--- config.mk ---
export PLATFORM = asap7
export DESIGN_NAME = dual_core_mem_arbiter_flat
export DESIGN_NICKNAME = d
export VERILOG_FILES = /design/src/rtl/dual_core_mem_arbiter_if.sv /design/src/rtl/dual_core_mem_arbiter.sv /design/src/flat_wrapper.sv
export SDC_FILE = /design/constraint.sdc
export NUM_CORES = 1
export LEC_CHECK = 0
export ABC_CLOCK_PERIOD_IN_PS = 380
export BUFFER_PORTS_ARGS = -buffer_cell BUFx2_ASAP7_75t_R
export CORE_MARGIN = 2.5
export CORE_UTILIZATION = 56
export CORNER = BC
export DETAILED_ROUTE_END_ITERATION = 7
export HOLD_SLACK_MARGIN = 8.0
export PLACE_DENSITY = 0.87
export SYNTH_ARGS = -nofsm -noshare
export SYNTH_HDL_FRONTEND = slang
export SYNTH_SLANG_ARGS = --single-unit
--- constraint.sdc ---
# times in ps, capacitances in fF
create_clock -name clk -period 380 [get_ports clk]
set_clock_uncertainty 5 [all_clocks]
set_input_delay 38 -clock clk [delete_from_list [all_inputs] [get_ports clk]]
set_output_delay 38 -clock clk [all_outputs]
set_load 5 [all_outputs]
--- src/rtl/dual_core_mem_arbiter_if.sv ---
// Bundle of both cores' memory-side signals plus the shared physical memory port.
// The arbiter takes the slave view; cores and the memory together form the master view.
interface dual_core_mem_arbiter_if #(
  parameter int AW = 8,
  parameter int DW = 8
);
  logic          c0_memread;
  logic          c0_memwrite;
  logic [AW-1:0] c0_adr;
  logic [DW-1:0] c0_writedata;
  logic [DW-1:0] c0_memdata;
  logic          c0_done;
  logic          c0_stall;

  logic          c1_memread;
  logic          c1_memwrite;
  logic [AW-1:0] c1_adr;
  logic [DW-1:0] c1_writedata;
  logic [DW-1:0] c1_memdata;
  logic          c1_done;
  logic          c1_stall;

  logic [AW-1:0] mem_adr;
  logic [DW-1:0] mem_writedata;
  logic          mem_read;
  logic          mem_write;
  logic [DW-1:0] mem_rdata;

  modport slave (
    input  c0_memread, c0_memwrite, c0_adr, c0_writedata,
    output c0_memdata, c0_done, c0_stall,
    input  c1_memread, c1_memwrite, c1_adr, c1_writedata,
    output c1_memdata, c1_done, c1_stall,
    output mem_adr, mem_writedata, mem_read, mem_write,
    input  mem_rdata
  );

  modport master (
    output c0_memread, c0_memwrite, c0_adr, c0_writedata,
    input  c0_memdata, c0_done, c0_stall,
    output c1_memread, c1_memwrite, c1_adr, c1_writedata,
    input  c1_memdata, c1_done, c1_stall,
    input  mem_adr, mem_writedata, mem_read, mem_write,
    output mem_rdata
  );
endinterface

--- src/rtl/dual_core_mem_arbiter.sv ---
// Round-robin arbiter sharing one fixed-latency byte memory between two multicycle cores.
// Each access takes IDLE -> BUSY (LAT cycles of strobe) -> RESP (done pulse) -> IDLE.
module dual_core_mem_arbiter #(
  parameter int AW  = 8,
  parameter int DW  = 8,
  parameter int LAT = 1
) (
  input  logic                   clk,
  input  logic                   reset,
  dual_core_mem_arbiter_if.slave bus
);

  typedef enum logic [1:0] {IDLE, BUSY, RESP} state_t;

  localparam logic [3:0] CNT_LAST = 4'(LAT - 1);

  state_t        state;
  logic [3:0]    cnt;
  logic          owner;
  logic          last;
  logic          op_write;
  logic [AW-1:0] mem_adr_q;
  logic [DW-1:0] mem_writedata_q;
  logic          mem_read_q;
  logic          mem_write_q;
  logic [DW-1:0] c0_memdata_q;
  logic [DW-1:0] c1_memdata_q;
  logic          c0_done_q;
  logic          c1_done_q;

  logic          req0;
  logic          req1;
  logic          grant_core;
  logic          sel_write;
  logic [AW-1:0] sel_adr;
  logic [DW-1:0] sel_writedata;

  assign req0 = bus.c0_memread | bus.c0_memwrite;
  assign req1 = bus.c1_memread | bus.c1_memwrite;

  // On a tie the core that was not served last wins; write dominates a read+write request.
  always_comb begin
    grant_core    = (req0 && req1) ? ~last : req1;
    sel_write     = grant_core ? bus.c1_memwrite  : bus.c0_memwrite;
    sel_adr       = grant_core ? bus.c1_adr       : bus.c0_adr;
    sel_writedata = grant_core ? bus.c1_writedata : bus.c0_writedata;
  end

  always_ff @(posedge clk or negedge reset) begin
    if (!reset) begin
      state           <= IDLE;
      cnt             <= '0;
      owner           <= 1'b0;
      last            <= 1'b1;
      op_write        <= 1'b0;
      mem_adr_q       <= '0;
      mem_writedata_q <= '0;
      mem_read_q      <= 1'b0;
      mem_write_q     <= 1'b0;
      c0_memdata_q    <= '0;
      c1_memdata_q    <= '0;
      c0_done_q       <= 1'b0;
      c1_done_q       <= 1'b0;
    end else begin
      case (state)
        IDLE: begin
          if (req0 || req1) begin
            owner           <= grant_core;
            op_write        <= sel_write;
            mem_adr_q       <= sel_adr;
            mem_writedata_q <= sel_writedata;
            mem_read_q      <= ~sel_write;
            mem_write_q     <= sel_write;
            cnt             <= '0;
            state           <= BUSY;
          end
        end
        BUSY: begin
          if (cnt == CNT_LAST) begin
            if (!op_write) begin
              if (owner) c1_memdata_q <= bus.mem_rdata;
              else       c0_memdata_q <= bus.mem_rdata;
            end
            mem_read_q  <= 1'b0;
            mem_write_q <= 1'b0;
            c0_done_q   <= ~owner;
            c1_done_q   <= owner;
            state       <= RESP;
          end else begin
            cnt <= cnt + 4'd1;
          end
        end
        RESP: begin
          c0_done_q <= 1'b0;
          c1_done_q <= 1'b0;
          last      <= owner;
          state     <= IDLE;
        end
        default: state <= IDLE;
      endcase
    end
  end

  assign bus.mem_adr       = mem_adr_q;
  assign bus.mem_writedata = mem_writedata_q;
  assign bus.mem_read      = mem_read_q;
  assign bus.mem_write     = mem_write_q;
  assign bus.c0_memdata    = c0_memdata_q;
  assign bus.c1_memdata    = c1_memdata_q;
  assign bus.c0_done       = c0_done_q;
  assign bus.c1_done       = c1_done_q;
  assign bus.c0_stall      = req0 & ~c0_done_q;
  assign bus.c1_stall      = req1 & ~c1_done_q;

endmodule

--- src/flat_wrapper.sv ---
// flat-port wrapper written by rule: the top's interface ports become plain ports
module dual_core_mem_arbiter_flat 
#(
  parameter int AW  = 8,
  parameter int DW  = 8,
  parameter int LAT = 1
)
  (clk, reset, bus_c0_memread, bus_c0_memwrite, bus_c0_adr, bus_c0_writedata, bus_c0_memdata, bus_c0_done, bus_c0_stall, bus_c1_memread, bus_c1_memwrite, bus_c1_adr, bus_c1_writedata, bus_c1_memdata, bus_c1_done, bus_c1_stall, bus_mem_adr, bus_mem_writedata, bus_mem_read, bus_mem_write, bus_mem_rdata);
  dual_core_mem_arbiter_if #(.AW(AW), .DW(DW)) bus_i ();
  input  logic clk;
  input  logic reset;
  input wire logic [$bits(bus_i.c0_memread)-1:0] bus_c0_memread;
  input wire logic [$bits(bus_i.c0_memwrite)-1:0] bus_c0_memwrite;
  input wire logic [$bits(bus_i.c0_adr)-1:0] bus_c0_adr;
  input wire logic [$bits(bus_i.c0_writedata)-1:0] bus_c0_writedata;
  output wire logic [$bits(bus_i.c0_memdata)-1:0] bus_c0_memdata;
  output wire logic [$bits(bus_i.c0_done)-1:0] bus_c0_done;
  output wire logic [$bits(bus_i.c0_stall)-1:0] bus_c0_stall;
  input wire logic [$bits(bus_i.c1_memread)-1:0] bus_c1_memread;
  input wire logic [$bits(bus_i.c1_memwrite)-1:0] bus_c1_memwrite;
  input wire logic [$bits(bus_i.c1_adr)-1:0] bus_c1_adr;
  input wire logic [$bits(bus_i.c1_writedata)-1:0] bus_c1_writedata;
  output wire logic [$bits(bus_i.c1_memdata)-1:0] bus_c1_memdata;
  output wire logic [$bits(bus_i.c1_done)-1:0] bus_c1_done;
  output wire logic [$bits(bus_i.c1_stall)-1:0] bus_c1_stall;
  output wire logic [$bits(bus_i.mem_adr)-1:0] bus_mem_adr;
  output wire logic [$bits(bus_i.mem_writedata)-1:0] bus_mem_writedata;
  output wire logic [$bits(bus_i.mem_read)-1:0] bus_mem_read;
  output wire logic [$bits(bus_i.mem_write)-1:0] bus_mem_write;
  input wire logic [$bits(bus_i.mem_rdata)-1:0] bus_mem_rdata;
  assign bus_i.c0_memread = bus_c0_memread;
  assign bus_i.c0_memwrite = bus_c0_memwrite;
  assign bus_i.c0_adr = bus_c0_adr;
  assign bus_i.c0_writedata = bus_c0_writedata;
  assign bus_c0_memdata = bus_i.c0_memdata;
  assign bus_c0_done = bus_i.c0_done;
  assign bus_c0_stall = bus_i.c0_stall;
  assign bus_i.c1_memread = bus_c1_memread;
  assign bus_i.c1_memwrite = bus_c1_memwrite;
  assign bus_i.c1_adr = bus_c1_adr;
  assign bus_i.c1_writedata = bus_c1_writedata;
  assign bus_c1_memdata = bus_i.c1_memdata;
  assign bus_c1_done = bus_i.c1_done;
  assign bus_c1_stall = bus_i.c1_stall;
  assign bus_mem_adr = bus_i.mem_adr;
  assign bus_mem_writedata = bus_i.mem_writedata;
  assign bus_mem_read = bus_i.mem_read;
  assign bus_mem_write = bus_i.mem_write;
  assign bus_i.mem_rdata = bus_mem_rdata;
  dual_core_mem_arbiter #(.AW(AW), .DW(DW), .LAT(LAT)) u_core (.clk(clk), .reset(reset), .bus(bus_i));
endmodule
==> results by group, run 1 <==
Status
  – Result of the run: finished clean

Critical path
  – Worst path depth: 3
  – Slowest cell on the critical path: DFFASRHQNx1
  – Worst EP required: around 400 ps
  – Startpoint Class: flop
  – Critical Path AT: 226 ps
  – CP Max Fanout: 19
  – CP Class: reg -> reg
  – CP delay by family, top: flip-flops
  – Crit-path max cell delay: 71 ps
  – WP buf/inv: 0
  – Slack of the worst reg-to-reg path: 177 ps
  – Crit Reg-Reg Endpoint: u_core.op_write
  – Reg-to-Reg Start: u_core.state[1]
  – Nature of the critical path endpoint: flop
  – Worst reg-to-reg path cell count: 3
  – Critical Path, Cell by Cell: AND3x1 -> OA21x2 -> AO21x1

Routing
  – Routed WL per cell: 1.993 µm
  – M3 WL: 398 µm
  – Initial drt markers: just over 70
  – Antenna Nets Post-Route: 0
  – Router iterations before antenna repair: 3
  – DRC viols: 0
  – Post-DR vias/cell: 6.224
  – Routed wire length: 819 µm
  – Wire length on M2: roughly 240 µm
  – M4 wire length: ~81 µm
  – DR vias: 2558

STA
  – Final Critical Period: 202.7 ps
  – Final setup viols: 0
  – Worst hold margin: 14.41 ps
  – Period utilisation layout: a little over half
  – Hold Vio Cnt, Final: 0
  – Slew Limit Fails: 0
  – RSZ-0062 raised after global routing: false
  – Setup TNS: 0 ps
  – Slew margin rel.: 53.96%
  – Max Fclk: 4.933 GHz
  – Slew of the pin with the lowest slew margin: 147.3 ps

Synth
  – Cell variety after synth: 25
  – Post-Syn Instances: 226
  – Yosys warnings: 1
  – Post-Syn Area: 33.32 µm²
  – Yosys reg bits: 45
  – Sequential share of the synthesized area: 51.20%
  – Syn avg cell area: between 0.1 and 0.15 µm²

Clock network
  – CTS tree: built
  – CTS resizes: 0
  – Total CTS buffers: 5
  – Clock slew at reported path FFs: between 20 and 30 ps
  – CTS root buffer: BUFx2
  – Clock tree buffer depth: 2
  – Clock sink count: 45
  – CTS H-Tree Depth: 2
  – Skew-Pair Late Insertion Delay: 41 ps

Finish
  – Area of the multi-input gates: 13.30 µm²
  – Register area: ~17 µm²
  – # nets final: 402
  – Fillers: a little under 300
  – Share of cells above drive strength 1: 42.02%
  – Layout area overhead: 29.41%
  – # diodes: 0

Floorplanning
  – IO Pins: 84
  – Core area: 55.90 µm²
  – Chip height: 12.71 µm
  – Die area: approximately 160 µm²
  – Std-Cell Rows: 27
  – Chip Width: 12.71 µm
  – Initial core utilization: approximately 60%

Pwr
  – Pleak: approximately 0.018 µW
  – Peak supply drop: between 0.004 and 0.005 V
  – PwrDens: 23840 nW/µm²

Min path
  – Worst Min Path Start: bus_c0_writedata[4]
  – Hold Crit Depth: 3
  – Hold Path Class: in -> reg
  – Hold Path Sink: u_core.bus.mem_writedata[4]

GRT
  – Congestion Overflow GR: 0
  – First-pass GRT wire length: roughly 1300 µm
  – Vias in the first global route: 2427
  – Largest net degree at the start of global routing: 46
  – Total GRT Usage: ~6.2%

Placed design
  – RePlAce Congestion: around 0.55
  – PortBufs: a little over 80
  – Final HPWL DP: ~640 µm

Job
  – Max cap viols: 0
-- state kept, by name, indices dropped and copies added (netlist names) --
| register | cells |
|---|---|
| u_core.bus.c1_memdata | 8 |
| u_core.bus.mem_read | 1 |
| u_core.bus.mem_adr | 8 |
| u_core.bus.c0_memdata | 8 |
| u_core.cnt | 4 |
| u_core.owner | 1 |
| u_core.op_write | 1 |
| u_core.bus.c0_done | 1 |
| u_core.last | 1 |
| u_core.state | 2 |
| u_core.bus.c1_done | 1 |
| u_core.bus.mem_writedata | 8 |
| u_core.bus.mem_write | 1 |
-- cells in the final DEF (no fill, tap or decap), types with 4 or more instances in the layout --
master,n
TIEHIx1,45
DFFASRHQNx1,45
INVx1,43
AO21x2,4
BUFx2,96
OA21x2,22
AO21x1,35
NOR2x1,24
OA22x2,17
-- routing by layer --
| layer | vias up | part of all wire, % | track usage, % |
|---|---|---|---|
| M4 | 81 | 9.9 | 2.430 |
| M2 | 1312 | 30 | 11.10 |
| M6 | 2 | 0 | 0 |
| M1 | 960 | - | - |
| M7 | - | 0 | 0 |
| M3 | 201 | 49 | 12.67 |
| M5 | 2 | 12 | 4.188 |
-- worst max path at each step --
stage                                     to            start
detailed placement             u_core.cnt[3]  bus_c0_memwrite
global route                 u_core.op_write  u_core.state[1]
floorplan           u_core.bus.c0_memdata[5]    u_core.cnt[0]
CTS                          u_core.op_write  u_core.state[1]
finish                       u_core.op_write  u_core.state[1]
global placement               u_core.cnt[3]  bus_c0_memwrite
-- logic make-up after synthesis --
logic type | share of synthesized area, %
and+or+nand+nor | 11.99
buffers and inverters | 8.753
other | 0.1313
DFF | 51.20
AOI/OAI and AO/OA | 27.92
-- tightest hold or removal path, delay by kind of cell --
family | cells | cell delay (ps)
compound gates | 2 | 27
buf+inv | 1 | 10
-- repair_timing --
item,4_1_cts,5_1_grt
hold buffers,8,0
setup buffers,0,0
endpoints found under the hold margin,16,0
-- per-stage QoR --
stage          cell area [µm²]  util (%)  power [µW]  instances  setup slack [ps]
4_1_cts                  43.11     77.13        1032        411             178.2
2_1_floorplan            35.24         -       819.3        270             196.1
3_3_place_gp             41.83     74.83       935.0        395             171.6
3_5_place_dp             41.83     74.83       941.8        395             170.1
6_report                 43.11     77.13        1028        411             177.3
5_1_grt                  43.11     77.13        1064        411             171.6
-- report_power, final --
group | switching [µW] | internal [µW]
Sequential | 53.9 | 292
Combinational | 336 | 254
Clock | 58.7 | 33.1
Total | 449 | 579
-- area by class of cell --
cell class              count  area share [%]
clock buffers               6           1.251
clock inverters             2          0.3720
inverters                  43           4.363
multi-input cells         125           30.84
flip-flops and latches     45           39.57
well taps                  54           3.652
tie cells                  45           4.565
repair buffers             91           15.39
-- Yosys cell counts --
cell type    count  area, µm²
OAI21x1          3     0.3499
BUFx6f           2     0.2916
AO21x2           4     0.4082
OR4x1            1     0.1021
TIEHIx1          1    0.04374
OR3x2            1     0.1021
AND4x2           1     0.1166
OA21x2          22      2.245
INVx1           43      1.881
NAND2x1          3     0.2624
OA22x2          17      2.479
AND5x2           2     0.5832
NOR2x1          24      2.100
OR3x1            1    0.08748
OR3x4            1     0.1312
BUFx2            9     0.6561
NAND3x1          1     0.1604
DFFASRHQNx1     45      17.06
BUFx3            1    0.08748
AND3x1           2     0.1750
OA211x2          1     0.1166
OAI22x1          2     0.2916
AO21x1          35      3.062
AND2x2           2     0.1750
AOI211x1         2     0.3499
Note: power is estimated with default switching activity, not from simulation.
==> run 2: changes to the inputs <==
--- a/config.mk
+++ b/config.mk
@@ -5,14 +5,14 @@
 export SDC_FILE = /design/constraint.sdc
 export NUM_CORES = 1
 export LEC_CHECK = 0
-export ABC_CLOCK_PERIOD_IN_PS = 380
+export ABC_CLOCK_PERIOD_IN_PS = 205
 export BUFFER_PORTS_ARGS = -buffer_cell BUFx2_ASAP7_75t_R
 export CORE_MARGIN = 2.5
-export CORE_UTILIZATION = 56
+export CORE_UTILIZATION = 52
 export CORNER = BC
 export DETAILED_ROUTE_END_ITERATION = 7
 export HOLD_SLACK_MARGIN = 8.0
-export PLACE_DENSITY = 0.87
+export PLACE_DENSITY = 0.82
 export SYNTH_ARGS = -nofsm -noshare
 export SYNTH_HDL_FRONTEND = slang
 export SYNTH_SLANG_ARGS = --single-unit
==> constraint.sdc (replaced) <==
# times in ps, capacitances in fF
create_clock -name clk -period 205 [get_ports clk]
set_clock_uncertainty 5 [all_clocks]
set_input_delay 20.5 -clock clk [delete_from_list [all_inputs] [get_ports clk]]
set_output_delay 20.5 -clock clk [all_outputs]
set_load 5 [all_outputs]
==> run 2 against run 1 <==
  * Wire length is 12% higher
  * Count of clock-buffer cells in the layout stayed put
  * Clock power is 88% higher
  * First-iteration DRC count is 1.4% lower
  * Utilization is 2.7 points higher
  * Maximum frequency is 6.8% higher
  * Combinational power is 110% higher
  * Critical path type unchanged
  * Sequential cell count stayed put
  * Setup slack worse by 160 ps
==> results by group, run 2 (synthesized netlist as in run 1, its figures left out) <==
Routing
  – Router iterations before antenna repair: 4 (+1)
  – Routed WL per cell: 1.926 µm (-3.3%)
  – DRC viols: 0 (unchanged)
  – Routed wire length: 915 µm (+12%)
  – Antenna Nets Post-Route: 0 (unchanged)
  – Post-DR vias/cell: 5.952 (-4.4%)
  – DR vias: 2827 (+11%)
  – Initial drt markers: 70 (-1.4%)

Floorplanning
  – Chip height: 13.00 µm (+2.3%)
  – Core area: 60.01 µm² (+7.4%)
  – Std-Cell Rows: 28 (+3.7%)
  – Initial core utilization: 55.51% (-4.1 points)
  – IO Pins: 84 (unchanged)
  – Die area: 169.1 µm² (+4.6%)
  – Chip Width: 13.00 µm (+2.3%)

Clock network
  – Clock slew at reported path FFs: 32 ps (+2 ps)
  – CTS resizes: 0 (unchanged)
  – Clock sink count: 45 (unchanged)
  – CTS root buffer: BUFx2
  – CTS tree: built
  – Total CTS buffers: 5 (unchanged)
  – Skew-Pair Late Insertion Delay: 41 ps (about the same)
  – Clock tree buffer depth: 2 (unchanged)
  – CTS H-Tree Depth: 2 (unchanged)

Critical path
  – CP Class: reg -> reg
  – Worst EP required: 241 ps (-162 ps)
  – Critical Path AT: 226 ps (about the same)
  – Nature of the critical path endpoint: flop
  – Startpoint Class: flop
  – CP Max Fanout: 16 (-3)

Job
  – Max cap viols: 0 (unchanged)

GRT
  – First-pass GRT wire length: 1399 µm (+9.0%)
  – Congestion Overflow GR: 0 (unchanged)
  – Total GRT Usage: 6.527% (+0.33 points)
  – Largest net degree at the start of global routing: 28 (-39%)
  – Vias in the first global route: 2793 (+15%)

Pwr
  – Tot Pwr: 2066 µW (+100%)
  – Peak supply drop: 0.009325 V (+91%)
  – Pleak: 0.02170 µW (+18%)
  – PwrDens: 43140 nW/µm² (+81%)

STA
  – Final setup viols: 0 (unchanged)
  – Setup TNS: 0 ps (unchanged)
  – Final Critical Period: 189.8 ps (-12.93 ps)
  – Slew of the pin with the lowest slew margin: 87.04 ps (-60.29 ps)
  – Slew Limit Fails: 0 (unchanged)
  – Worst hold margin: 9.880 ps (-4.532 ps)
  – Worst setup margin: 15.21 ps (-162.1 ps)
  – Max Fclk: 5.269 GHz (+6.8%)
  – Period utilisation layout: 92.58% (+39 points)
  – Slew margin rel.: 72.80% (+19 points)
  – RSZ-0062 raised after global routing: false
  – Hold Vio Cnt, Final: 0 (unchanged)

Placed design
  – Final HPWL DP: 674.2 µm (+4.8%)
  – PortBufs: 83 (unchanged)
  – DP Worst Slack: 29.78 ps (-140.3 ps)
  – RePlAce Congestion: 0.5407 (-1.2%)

Finish
  – # diodes: 0 (unchanged)
  – Layout area overhead: 43.76%
  – Most frequent cells in the layout: BUFx2, DFFASRHQNx1, TIEHIx1
  – Commonest non-fill, non-tap cell in the layout: BUFx2
  – # nets final: 464 (+15%)
  – Share of cells above drive strength 1: 50.60% (+8.6 points)
  – Util after Layout: 79.81% (+2.7 points)

Status
  – Result of the run: finished clean

Min path
  – Hold Path Class: in -> reg
## run 2: repair_timing
action | CTS | global route
setup buffers | 0 | 0
setup endpoints to repair | 0 | 0
hold buffers | 59 | 1
hold endpoints to repair | 60 | 2
## run 2: layout make-up
cell class                      count  area (µm²)
Sequential cell                    45       17.06
Multi-Input combinational cell    125       13.30
Timing Repair Buffer              153       11.36
Clock inverter                      2      0.1604
Clock buffer                        6      0.5395
Fill cell                         287       12.12
Inverter                           43       1.881
Tie cell                           45       1.968
Tap cell                           56       1.633
## run 2: final timing paths
check / from / end / slack [ps] / cells past startpoint
max: u_core.cnt[3] / u_core.bus.c1_memdata[6] / 15 / 5
min: bus_mem_rdata[2] / u_core.bus.c0_memdata[2] / 10 / 4
max reg2reg: u_core.cnt[3] / u_core.bus.c1_memdata[6] / 15 / 5
min reg2reg: u_core.cnt[3] / u_core.cnt[3] / 44 / 1
max in group asynchronous: reset / u_core.bus.mem_adr[0] / 138 / 5
min in group asynchronous: reset / u_core.last / 13 / 5
## run 2: routing by layer
metal | global-route usage, % | vias to the layer above | wire length (µm)
M1 | - | 1084 | -
M2 | 12.01 | 1461 | 280
M3 | 13.72 | 198 | 452
M4 | 2.455 | 80 | 92
M5 | 3.617 | 4 | 89
M6 | 0 | 0 | 0
M7 | 0 | - | 0
## run 2: critical path, cell delays in order, from the launching register on
cell	delay (ps)
DFFASRHQNx1	49
AND4x2	35
AND5x2	52
NOR2x1	14
AO21x1	17
BUFx2	13
## run 2: through the flow
stage	instance area, µm²	cells
final	47.90	475
after global routing	47.90	475
after CTS	47.82	474
after detailed placement	42.82	407
after global placement	42.82	407
after floorplan	35.24	270
## run 2: report_power, final
group          total (µW)  switching (µW)  leakage (µW)  internal [µW]
logic                1260             674        0.0160            587
registers             633            92.8       0.00519            540
clock network         173             111      0.000484           61.4
==> run 3: changes to the inputs <==
--- a/config.mk
+++ b/config.mk
@@ -12,7 +12,8 @@
 export CORNER = BC
 export DETAILED_ROUTE_END_ITERATION = 7
 export HOLD_SLACK_MARGIN = 8.0
-export PLACE_DENSITY = 0.82
+export PLACE_DENSITY = 0.9
+export RECOVER_POWER = 100
 export SYNTH_ARGS = -nofsm -noshare
 export SYNTH_HDL_FRONTEND = slang
 export SYNTH_SLANG_ARGS = --single-unit
==> run 3 against run 2 <==
  * Sequential share of layout area decreased by 0.64 points
  * Maximum frequency decreased by 5.3%
  * Critical path type unchanged
  * First-iteration DRC count decreased by 2.9%
  * Critical path depth unchanged
  * Via count increased by 8.1%
==> results by group, run 3 (synthesized netlist as in run 1, its figures left out) <==
Clock network
  – CTS tree: built
  – Skew-Pair Late Insertion Delay: 42 ps (about the same)
  – Total CTS buffers: 5 (unchanged)
  – CTS root buffer: BUFx2
  – CTS H-Tree Depth: 2 (unchanged)
  – Clock tree buffer depth: 2 (unchanged)
  – Clock slew at reported path FFs: 33 ps (about the same)
  – Clock sink count: 45 (unchanged)

STA
  – Final setup viols: 0 (unchanged)
  – Slew margin rel.: 72.09% (-0.71 points)
  – Setup TNS: 0 ps (unchanged)
  – Slew Limit Fails: 0 (unchanged)
  – RSZ-0062 raised after global routing: false
  – Slew of the pin with the lowest slew margin: 89.32 ps (+2.283 ps)
  – Hold Vio Cnt, Final: 0 (unchanged)
  – Period utilisation layout: 97.78% (+5.2 points)
  – Max Fclk: 4.989 GHz (-5.3%)
  – Final Critical Period: 200.4 ps (+10.66 ps)

Placed design
  – Final HPWL DP: 667.2 µm (-1.0%)
  – RePlAce Congestion: 0.5317 (-1.7%)
  – Area of placed instances: 42.76 µm² (-0.14%)
  – PortBufs: 83 (unchanged)

Critical path
  – Worst reg-to-reg path cell count: 5 (unchanged)
  – Crit Reg-Reg Endpoint: u_core.bus.c0_memdata[2]
  – Worst EP required: 244 ps (+2 ps)
  – CP Max Fanout: 16 (unchanged)
  – CP Class: reg -> reg
  – Setup crit start: u_core.cnt[3]
  – Startpoint Class: flop
  – Slack of the worst reg-to-reg path: 5 ps (-11 ps)
  – Nature of the critical path endpoint: flop
  – Reg-to-Reg Start: u_core.cnt[3]
  – Critical Path AT: 239 ps (+13 ps)

Min path
  – Hold Path Class: in -> async

Finish
  – Layout area overhead: 46.39%
  – Design area: 48.77 µm² (+1.8%)
  – Commonest non-fill, non-tap cell in the layout: BUFx2
  – Share of cells above drive strength 1: 51.85% (+1.3 points)
  – # diodes: 0 (unchanged)
  – # nets final: 477 (+2.8%)
  – Most frequent cells in the layout: BUFx2, DFFASRHQNx1, TIEHIx1

Routing
  – Routed wire length: 976 µm (+6.7%)
  – Initial drt markers: 68 (-2.9%)
  – DRC viols: 0 (unchanged)
  – Antenna Nets Post-Route: 0 (unchanged)
  – Post-DR vias/cell: 6.262 (+5.2%)
  – DR vias: 3056 (+8.1%)
  – Router iterations before antenna repair: 3 (-1)
  – Routed WL per cell: 2.000 µm (+3.8%)

Floorplanning
  – Die area: 169.1 µm² (unchanged)
  – Chip height: 13.00 µm (unchanged)
  – Chip Width: 13.00 µm (unchanged)
  – Initial core utilization: 55.51% (unchanged)
  – IO Pins: 84 (unchanged)
  – Core area: 60.01 µm² (unchanged)
  – Std-Cell Rows: 28 (unchanged)

Pwr
  – Pleak: 0.02216 µW (+2.1%)
  – Peak supply drop: 0.009417 V (+0.98%)
  – PwrDens: 43070 nW/µm² (-0.16%)
  – Tot Pwr: 2101 µW (+1.7%)

Status
  – Result of the run: finished clean

GRT
  – Total GRT Usage: 7.003% (+0.48 points)
  – First-pass GRT wire length: 1500 µm (+7.2%)
  – Congestion Overflow GR: 0 (unchanged)
  – Vias in the first global route: 2911 (+4.2%)
  – Largest net degree at the start of global routing: 28 (unchanged)

Job
  – Max cap viols: 0 (unchanged)
[run 3: final cells by class]
cell class	instances	area, µm²
timing repair buffer	166	12.32
tap	56	1.633
inverter	43	1.881
clock buffer	5	0.3645
clock inverter	3	0.2624
multi-input combinational	125	13.28
fill	264	11.24
tie	45	1.968
sequential	45	17.06
[run 3: critical path, cell delays in order (launching register included)]
cell and delay, ps:
DFFASRHQNx1 53, AND4x1 39, AND5x2 54, NOR2x1 14
AO21x1 18, BUFx2 14
[run 3: power breakdown]
part	internal (µW)	switching, µW
registers	540	93.2
logic	610	695
clock network	44.3	118
[run 3: stage by stage]
| stage | setup slack (ps) | hold slack (ps) | utilization [%] | cells |
|---|---|---|---|---|
| 2_1_floorplan | 21.07 | -10.29 | - | 270 |
| 3_3_place_gp | 28.13 | 31.48 | 71.26 | 405 |
| 3_5_place_dp | 27.56 | 31.83 | 71.26 | 405 |
| 4_1_cts | 11.84 | 8.368 | 80.93 | 484 |
| 5_1_grt | 4.060 | 7.954 | 81.27 | 488 |
| 6_report | 4.551 | 10.07 | 81.27 | 488 |
[run 3: what timing repair did]
action,CTS,global route
setup buffers,0,2
endpoints found under the setup margin,0,1
hold endpoints to repair,60,1
gates resized for setup,0,0
hold buffers,71,2
[run 3: layer usage]
metal	GRT usage, %	wire length (µm)
M2	13.28	275
M3	14.78	482
M4	1.883	119
M5	4.103	99
M6	0	0
M7	0	0
[run 3: worst max path at each step]
stage,to
after floorplan,u_core.bus.c0_memdata[5]
after global placement,u_core.bus.c1_memdata[1]
after detailed placement,u_core.bus.c1_memdata[1]
after CTS,u_core.bus.mem_adr[6]
after global routing,u_core.bus.c1_memdata[3]
final,u_core.bus.c0_memdata[2]
